**src/rtl/bp_types_pkg.sv**
```systemverilog
// Shared types and helpers for the fetch-stage branch target buffer.
// Default-width entry layout plus index/tag extraction and counter seed values.
package bp_types_pkg;

  localparam int BP_WORD_W  = 32;
  localparam int BP_ENTRIES = 16;
  localparam int BP_CNT_W   = 2;
  localparam int BP_IDX_W   = $clog2(BP_ENTRIES);
  localparam int BP_TAG_W   = BP_WORD_W - BP_IDX_W - 2;

  typedef struct packed {
    logic                  valid;
    logic [BP_TAG_W-1:0]   tag;
    logic [BP_WORD_W-3:0]  target;
    logic [BP_CNT_W-1:0]   cnt;
  } bp_entry_t;

  // Weakly-taken: MSB set, rest clear.
  function automatic logic [31:0] cnt_weak_taken(input int cnt_w);
    return 32'd1 << (cnt_w - 1);
  endfunction

  // Weakly-not-taken: MSB clear, rest set (0 for a 1-bit counter).
  function automatic logic [31:0] cnt_weak_ntaken(input int cnt_w);
    return (32'd1 << (cnt_w - 1)) - 32'd1;
  endfunction

  function automatic logic [63:0] idx_of(input logic [63:0] pc, input int idx_w);
    return (pc >> 2) & ((64'd1 << idx_w) - 64'd1);
  endfunction

  function automatic logic [63:0] tag_of(input logic [63:0] pc, input int idx_w);
    return pc >> (idx_w + 2);
  endfunction

endpackage

```
**src/rtl/sat_counter.sv**
```systemverilog
// Next-value logic for an up/down counter that saturates at 0 and all-ones.
// Combinational; inc and dec together (or neither) hold the value.
module sat_counter #(
  parameter int W = 2
) (
  input  logic [W-1:0] cur,
  input  logic         inc,
  input  logic         dec,
  output logic [W-1:0] nxt
);

  always_comb begin
    nxt = cur;
    if (inc && !dec && (cur != '1))
      nxt = cur + W'(1);
    else if (dec && !inc && (cur != '0))
      nxt = cur - W'(1);
  end

endmodule

```
**src/rtl/branch_predictor.sv**
```systemverilog
// Direct-mapped BTB with per-entry direction counters: zero-latency lookup,
// single-cycle training from EX, saturating update/mispredict statistics.
module branch_predictor
  import bp_types_pkg::*;
#(
  parameter int ENTRIES = 16,
  parameter int CNT_W   = 2,
  parameter int STAT_W  = 16,
  parameter int WORD_W  = 32
) (
  input  logic              CLK,
  input  logic              RST,
  input  logic [WORD_W-1:0] lookup_pc,
  output logic              pred_hit,
  output logic              pred_taken,
  output logic [WORD_W-1:0] pred_target,
  input  logic              upd_en,
  input  logic [WORD_W-1:0] upd_pc,
  input  logic              upd_taken,
  input  logic [WORD_W-1:0] upd_target,
  input  logic              upd_mispredict,
  input  logic              clear,
  output logic [STAT_W-1:0] stat_updates,
  output logic [STAT_W-1:0] stat_mispredicts
);

  localparam int IDX_W = $clog2(ENTRIES);
  localparam int TAG_W = WORD_W - IDX_W - 2;
  localparam logic [CNT_W-1:0] CNT_WT  = CNT_W'(cnt_weak_taken(CNT_W));
  localparam logic [CNT_W-1:0] CNT_WNT = CNT_W'(cnt_weak_ntaken(CNT_W));

  typedef struct packed {
    logic              valid;
    logic [TAG_W-1:0]  tag;
    logic [WORD_W-3:0] target;
    logic [CNT_W-1:0]  cnt;
  } entry_t;

  entry_t            bt_q [ENTRIES];
  entry_t            l_ent;
  entry_t            u_ent;
  logic [IDX_W-1:0]  l_idx;
  logic [IDX_W-1:0]  u_idx;
  logic [TAG_W-1:0]  l_tag;
  logic [TAG_W-1:0]  u_tag;
  logic              u_hit;
  logic [CNT_W-1:0]  cnt_nxt;
  logic [STAT_W-1:0] upd_nxt;
  logic [STAT_W-1:0] mis_nxt;
  logic              unused_tgt_lsbs;

  assign unused_tgt_lsbs = ^upd_target[1:0];

  assign l_idx = IDX_W'(idx_of(64'(lookup_pc), IDX_W));
  assign l_tag = TAG_W'(tag_of(64'(lookup_pc), IDX_W));
  assign u_idx = IDX_W'(idx_of(64'(upd_pc), IDX_W));
  assign u_tag = TAG_W'(tag_of(64'(upd_pc), IDX_W));

  // Lookup reads registered state only, so a same-cycle update is not bypassed.
  assign l_ent       = bt_q[l_idx];
  assign pred_hit    = l_ent.valid && (l_ent.tag == l_tag);
  assign pred_taken  = pred_hit && l_ent.cnt[CNT_W-1];
  assign pred_target = pred_taken ? {l_ent.target, 2'b00} : lookup_pc + WORD_W'(4);

  assign u_ent = bt_q[u_idx];
  assign u_hit = u_ent.valid && (u_ent.tag == u_tag);

  sat_counter #(.W(CNT_W)) u_dir_cnt (
    .cur (u_ent.cnt),
    .inc (upd_taken),
    .dec (!upd_taken),
    .nxt (cnt_nxt)
  );

  sat_counter #(.W(STAT_W)) u_stat_upd (
    .cur (stat_updates),
    .inc (upd_en),
    .dec (1'b0),
    .nxt (upd_nxt)
  );

  sat_counter #(.W(STAT_W)) u_stat_mis (
    .cur (stat_mispredicts),
    .inc (upd_en && upd_mispredict),
    .dec (1'b0),
    .nxt (mis_nxt)
  );

  always_ff @(posedge CLK) begin
    if (RST) begin
      for (int i = 0; i < ENTRIES; i++)
        bt_q[i] <= '{valid: 1'b0, tag: '0, target: '0, cnt: CNT_WNT};
      stat_updates     <= '0;
      stat_mispredicts <= '0;
    end else begin
      stat_updates     <= upd_nxt;
      stat_mispredicts <= mis_nxt;
      // A flush outranks training: only valid bits change, no allocation.
      if (clear) begin
        for (int i = 0; i < ENTRIES; i++)
          bt_q[i].valid <= 1'b0;
      end else if (upd_en) begin
        if (u_hit) begin
          bt_q[u_idx].cnt <= cnt_nxt;
          if (upd_taken)
            bt_q[u_idx].target <= upd_target[WORD_W-1:2];
        end else if (upd_taken) begin
          bt_q[u_idx] <= '{valid: 1'b1, tag: u_tag,
                           target: upd_target[WORD_W-1:2], cnt: CNT_WT};
        end
      end
    end
  end

endmodule

```
**config.mk**
```make
export PLATFORM = ihp-sg13g2
export DESIGN_NAME = branch_predictor
export DESIGN_NICKNAME = d
export VERILOG_FILES = /design/src/rtl/bp_types_pkg.sv /design/src/rtl/sat_counter.sv /design/src/rtl/branch_predictor.sv
export SDC_FILE = /design/constraint.sdc
export NUM_CORES = 2
export LEC_CHECK = 0
export BUFFER_PORTS_ARGS = -buffer_cell sg13g2_buf_4
export CAP_MARGIN = 20
export CORE_UTILIZATION = 61
export CTS_BUF_LIST = sg13g2_buf_8
export DETAILED_ROUTE_END_ITERATION = 6
export GPL_TIMING_DRIVEN = 1
export HOLD_SLACK_MARGIN = 0.02
export PLACE_DENSITY = 0.81
export SYNTH_ARGS = -nofsm -noshare
export SYNTH_HDL_FRONTEND = slang
export SYNTH_SLANG_ARGS = --single-unit
export TNS_END_PERCENT = 100
```
**constraint.sdc**
```tcl
create_clock -name CLK -period 6 [get_ports CLK]
set_input_delay 0.3 -clock CLK [delete_from_list [all_inputs] [get_ports CLK]]
set_output_delay 0.3 -clock CLK [all_outputs]
set_load 0.02 [all_outputs]
```
After elaboration in Yosys (flattened, before gate mapping):

Memories as Yosys holds them, arrays and structs flattened.
Cells that the tools add are included.

* $add $sub $neg: 5
* equality and inequality tests: 5
* muxes and demuxes: 45
* reductions and logical operators: 11
* bitwise gates (word level): 18

Operator list (number)
* two-way mux 59 bit: 1
* OR reduction 59 bit: 1
* equality test 26 bit: 2
* two-way mux 1 bit: 37
* adder 16 x 1 -> 16 bit, second input constant: 2
* adder 32 x 3 -> 32 bit, second input constant: 1
* two-way mux 32 bit: 1
* != test 16 bit, second input constant: 2
* two-way mux 30 bit: 1
* bitwise OR 1 bit: 18
* logical AND 1 bit: 8
* two-way mux 4 bit: 2
* two-way mux 2 bit: 3
* adder 2 x 1 -> 2 bit, second input constant: 1
* != test 2 bit, second input constant: 1
* nonzero test 2 bit: 1
* subtractor 2 x 1 -> 2 bit, second input constant: 1
* zero test 1 bit: 1

* bits of input ports: 102
* word-level logic and storage cells: 87
* memories: 1
* output and inout port bits: 66
* memory bits (writable): 944
* bits in registers: 32

Memory list
* bt_q: words 16, bits a word 59, rd ports 2, clocked after Yosys merged registers in 0, wr ports 16, line branch_predictor.sv:39 `entry_t bt_q [ENTRIES];`

Logic depth before layout (Yosys ltp):

An unclocked memory read counts as a cell.

* depth in word-level cells: 11
* gate-level depth with buffers: 18
* depth with buffers taken out: 9

Cells and area by module:

A second synthesis with hierarchy kept.

* cells, all modules: 5276
* area, all modules: 104744.1 µm²

Modules (own cells, without submodules)
* branch_predictor: instances 1, area each 102558.2 µm², cells each 5070, sequential area each 47813.1 µm²
* sat_counter at u_stat_upd: instances 1, area each 1068.5 µm², cells each 101, sequential area each 0.0 µm²
* sat_counter at u_stat_mis: instances 1, area each 1028.6 µm², cells each 96, sequential area each 0.0 µm²
* sat_counter at u_dir_cnt: instances 1, area each 88.9 µm², cells each 9, sequential area each 0.0 µm²

Worst setup path before layout:

No wires, ideal clock.

* kind: input to output
* from: input port lookup_pc[2]
* to: output port pred_target[25]
* buffers on the path: 4
* setup slack: 3.496 ns
* data required time: 5.700 ns
* data arrival time: 2.204 ns
* stages: 13
* cells stage by stage: buf_8 -> buf_4 -> mux4_1 -> mux2_1 -> mux2_1 -> xor2_1 -> nor4_1 -> nand4_1 -> nor4_2 -> and2_1 -> buf_4 -> buf_4 -> mux2_1

* word-level cells in the longest chain between the ends: 5
* elaborated cells between the ends (all ways): 6
* classes of those cells: add/sub: 1; eq/ne: 1; mux: 1; reduce/logical: 2; memory: 1

RTL lines
* start: declaration: line branch_predictor.sv:13 `input logic [WORD_W-1:0] lookup_pc,`
* memory read (16 x 59 bit) (*)
* equality test 26 bit: line branch_predictor.sv:61 `assign pred_hit = l_ent.valid && (l_ent.tag == l_tag);`
* logical AND 1 bit (*): line branch_predictor.sv:61
* via pred_hit: line branch_predictor.sv:14 `output logic pred_hit,`
* logical AND 1 bit (*): line branch_predictor.sv:62 `assign pred_taken = pred_hit && l_ent.cnt[CNT_W-1];`
* via pred_taken: line branch_predictor.sv:15 `output logic pred_taken,`
* two-way mux 32 bit (*): line branch_predictor.sv:63 `assign pred_target = pred_taken ? {l_ent.target, 2'b00} : lookup_pc + WORD_W'(4);`
* end: declaration: line branch_predictor.sv:16 `output logic [WORD_W-1:0] pred_target,`

Mark *: on every way through the listed nets, which the timed path passes. The rest lies on a longest branch.

Final worst setup path:

* from: input port lookup_pc[2]
* to: output port pred_target[13]

* word-level cells in the longest chain between the ends: 5
* elaborated cells between the ends (all ways): 6
* classes of those cells: add/sub: 1; eq/ne: 1; mux: 1; reduce/logical: 2; memory: 1

RTL lines (line)
* memory read (16 x 59 bit)
* equality test 26 bit: branch_predictor.sv:61
* logical AND 1 bit: branch_predictor.sv:61
* logical AND 1 bit: branch_predictor.sv:62
* two-way mux 32 bit (*): branch_predictor.sv:63

Mark *: on every way between the ends. The rest lies on a longest branch, timed or not.

==> flow_metrics.env <==
export IMPL_outcome="finished, violations left"
export IMPL_violations="max-fanout violations"
export IMPL_cp_common_cell="buf_1"
export IMPL_synthesis_area_sq_um=102100
export IMPL_hold_depth=2
export IMPL_fill_cells=7275
export IMPL_p_clk_share_pct=28.6
export IMPL_ys_types=37
export IMPL_clock_path_buffers=4
export IMPL_crit_slowest_cell="buf_1"
export IMPL_grt_pass1_vias=41170
export IMPL_end_kind="output port"
export IMPL_final_layout_size_suffix_gt1_share_pct=5.746
export IMPL_required_ns=5.70
export IMPL_fp_dieW_um=444.0
export IMPL_hold_start="upd_pc[7]"
export IMPL_syn_inst=5048
export IMPL_top_level_ports=168
export IMPL_grt_max_degree=17
export IMPL_synth_flop_cell="dfrbpq_1"
export IMPL_fin_setup_tns_ns=0
export IMPL_multi_input_area_sq_um=47220
export IMPL_holdPathEnd="bt_q[12][33]"
export IMPL_antenna_found_initial=0
export IMPL_power_density_nw_per_um2=119.6
export IMPL_drv_fanout=1
export IMPL_cts_tree="done"
export IMPL_final_hold_viol_count=0
export IMPL_grt_ovfl_total=0
export IMPL_cp_arrival_ns=4.11
export IMPL_cap_violations=0
export IMPL_yosysSeqAreaShare_pct=46.85
export IMPL_synth_area_top_cells="dfrbpq_1 47%, mux4_1 14%, mux2_1 9.7%, nand2b_1 4.5%, o21ai_1 4.5%"
export IMPL_fmaxAchievable_mhz=226.9
export IMPL_vias=40570
export IMPL_slowest_delay_ns=0.38
export IMPL_final_core_util_pct=69.19
export IMPL_register_area_sq_um=47810
export IMPL_fp_dieH_um=444.0
export IMPL_yosys_area_top_type="dfrbpq_1"
export IMPL_pwr_share_seq_pct=64.6
export IMPL_slew_headroom_pct=63.63
export IMPL_clock_sinks=976
export IMPL_grt_pass1_wl_mm=314.9
export IMPL_p_int_uw=11480
export IMPL_rr_endpoint="bt_q[1][46]"
export IMPL_dieArea_sq_um=197200
export IMPL_drc=0
export IMPL_path_class="input port to output port"
export IMPL_wire_per_inst_um=32.67
export IMPL_r2r_start="bt_q[7][51]"
export IMPL_cp_max_fo=8
export IMPL_cts_made_buffers=172
export IMPL_fin_hold_ws_ns=0.08630
export IMPL_synth_common_cells="976 x dfrbpq_1, 564 x nand2_1, 543 x mux2_1, 508 x nand2b_1, 508 x o21ai_1"
export IMPL_path_cells="buf_4 -> buf_1 -> buf_1 -> buf_1 -> mux4_1 -> mux4_1 -> xor2_1 -> nor4_1 -> nand4_1 -> nor4_2 -> and2_1 -> buf_1 -> buf_1 -> mux2_1 -> buf_4"
export IMPL_final_cell_area_sq_um=114300
export IMPL_worst_pin_slew_ns=0.9121
export IMPL_reg2regPathDepth=12
export IMPL_synth_top_area_share_pct=46.85
export IMPL_cts_setup_buffers=0
export IMPL_switching_share_pct=15.99
export IMPL_hpwl_mm=161.0
export IMPL_gp_congestion=0.5079
export IMPL_n_antenna_cell=0
export IMPL_slew_violations=0
export IMPL_clockRootBuffer="buf_8"
export IMPL_yosys_register_bits=976
export IMPL_core_area_sq_um=165200
export IMPL_post_synth_cell_area_avg_sq_um=20.22
export IMPL_ys_warnings_count=1
export IMPL_rows=107
export IMPL_viasPerCell=6.267
export IMPL_final_antenna_net_count=0
export IMPL_port_buffers=163
export IMPL_start_kind="input port"
export IMPL_min_path_type="input port to flop"
export IMPL_switchingPower_uw=2185
export IMPL_finalCriticalPeriod_ns=4.406
export IMPL_power_leakage_uw=3.852
export IMPL_r2r_slack_ns=2.77
export IMPL_first_iter_violations=2624
export IMPL_area_growth_synth_to_final_pct=12.01
export IMPL_post_route_period_util_pct=73.44
export IMPL_grt_total_usage_pct=13.58
export IMPL_rsz0062_at_grt="false"
export IMPL_nets=6571
export IMPL_startpoint="lookup_pc[2]"
export IMPL_ir_drop_v=0.003519
export IMPL_pwr_share_comb_pct=6.8
export IMPL_h_tree_depth=5
export IMPL_clk_latency_ns=0.45
export IMPL_dr_pass1_iters=5
export IMPL_setup_viol=0
export IMPL_yosysMostFrequentCell="dfrbpq_1"
export IMPL_finClkSkew_ns=0.01564
export IMPL_initial_core_util_pct=61.77
export IMPL_cts_reportedPaths_clkPinSlew_ns=0.03
export IMPL_wl_mm=211.5
export IMPL_place_area_sq_um=109400
export IMPL_taps=0
metal layers:
| layer | GRT usage, % | vias to the layer above | wire [um] |
|---|---|---|---|
| Metal5 | 0 | - | 174 |
| Metal4 | 0.7333 | 23 | 10750 |
| Metal3 | 21.13 | 1299 | 90740 |
| Metal2 | 33.64 | 18780 | 109900 |
| Metal1 | - | 20480 | - |
worst max-delay path: cells and delay by family:
family / cells / cell delay [ns]
xor gates and xnor gates: 1 / 0.12
buffers and inverters: 7 / 1.94
muxes: 3 / 0.87
and+or+nand+nor: 4 / 0.85
power groups by stage:
stage,Combinational [uW],Clock (uW),Sequential (uW)
after floorplan,706,0,8920
after detailed placement,883,0,8920
after global routing,975,4160,8820
after CTS,898,3910,8830
after global placement,876,0,8920
final,923,3920,8830
state kept, by name, summed over array words and instances (netlist names):
name,count
stat_mispredicts,16
stat_updates,16
bt_q,944
logic make-up after synthesis:
family / Yosys count / share of synthesized area (%)
AND/OR/NAND/NOR: 1838 / 15.34
flip-flops: 976 / 46.85
multiplexers: 931 / 24.14
buffers and inverters: 620 / 6.882
AO/OA/AOI/OAI: 576 / 5.278
XOR/XNOR: 106 / 1.508
other: 1 / 0.007111
repair_timing:
item | CTS | global route
gates resized for setup | 0 | 0
setup endpoints to repair | 0 | 0
hold buffers | 31 | 12
endpoints found under the hold margin | 72 | 21
how the worst max path moves through the flow:
stage	endpoint	cells past startpoint
floorplan	pred_target[25]	13
global placement	pred_target[12]	15
detailed placement	pred_target[13]	15
CTS	pred_target[13]	15
global route	pred_target[13]	15
finish	pred_target[13]	15
final cells by class:
cell class                      instances  area share, %
Inverter                               42         0.2000
Multi-Input combinational cell       3451          41.30
Sequential cell                       976          41.83
Tie cell                              976          6.196
Clock buffer                          177          3.652
Timing Repair Buffer                  850          6.800
Clock inverter                          2        0.02222
per-stage QoR:
step           instances  setup WS (ns)  total power (uW)
6_report            6474          1.594             13670
5_1_grt             6474          1.412             13960
4_1_cts             6462          1.614             13630
3_5_place_dp        6252          1.629              9803
3_3_place_gp        6252          1.696              9795
2_1_floorplan       6023          3.496              9622
cells in the final DEF (no fill, tap or decap), types with 42 or more instances in the layout:
cell type        n
buf_1          635
buf_4          163
buf_8          178
dfrbpq_1       976
dlygate4sd3_1   43
inv_1           42
mux2_1         543
mux4_1         388
nand2_1        564
nand2b_1       508
nand3_1         48
nor2_1         149
nor2b_1        446
o21ai_1        508
tiehi          976
xnor2_1         52
xor2_1          54
(Power assumes the default switching activity.)
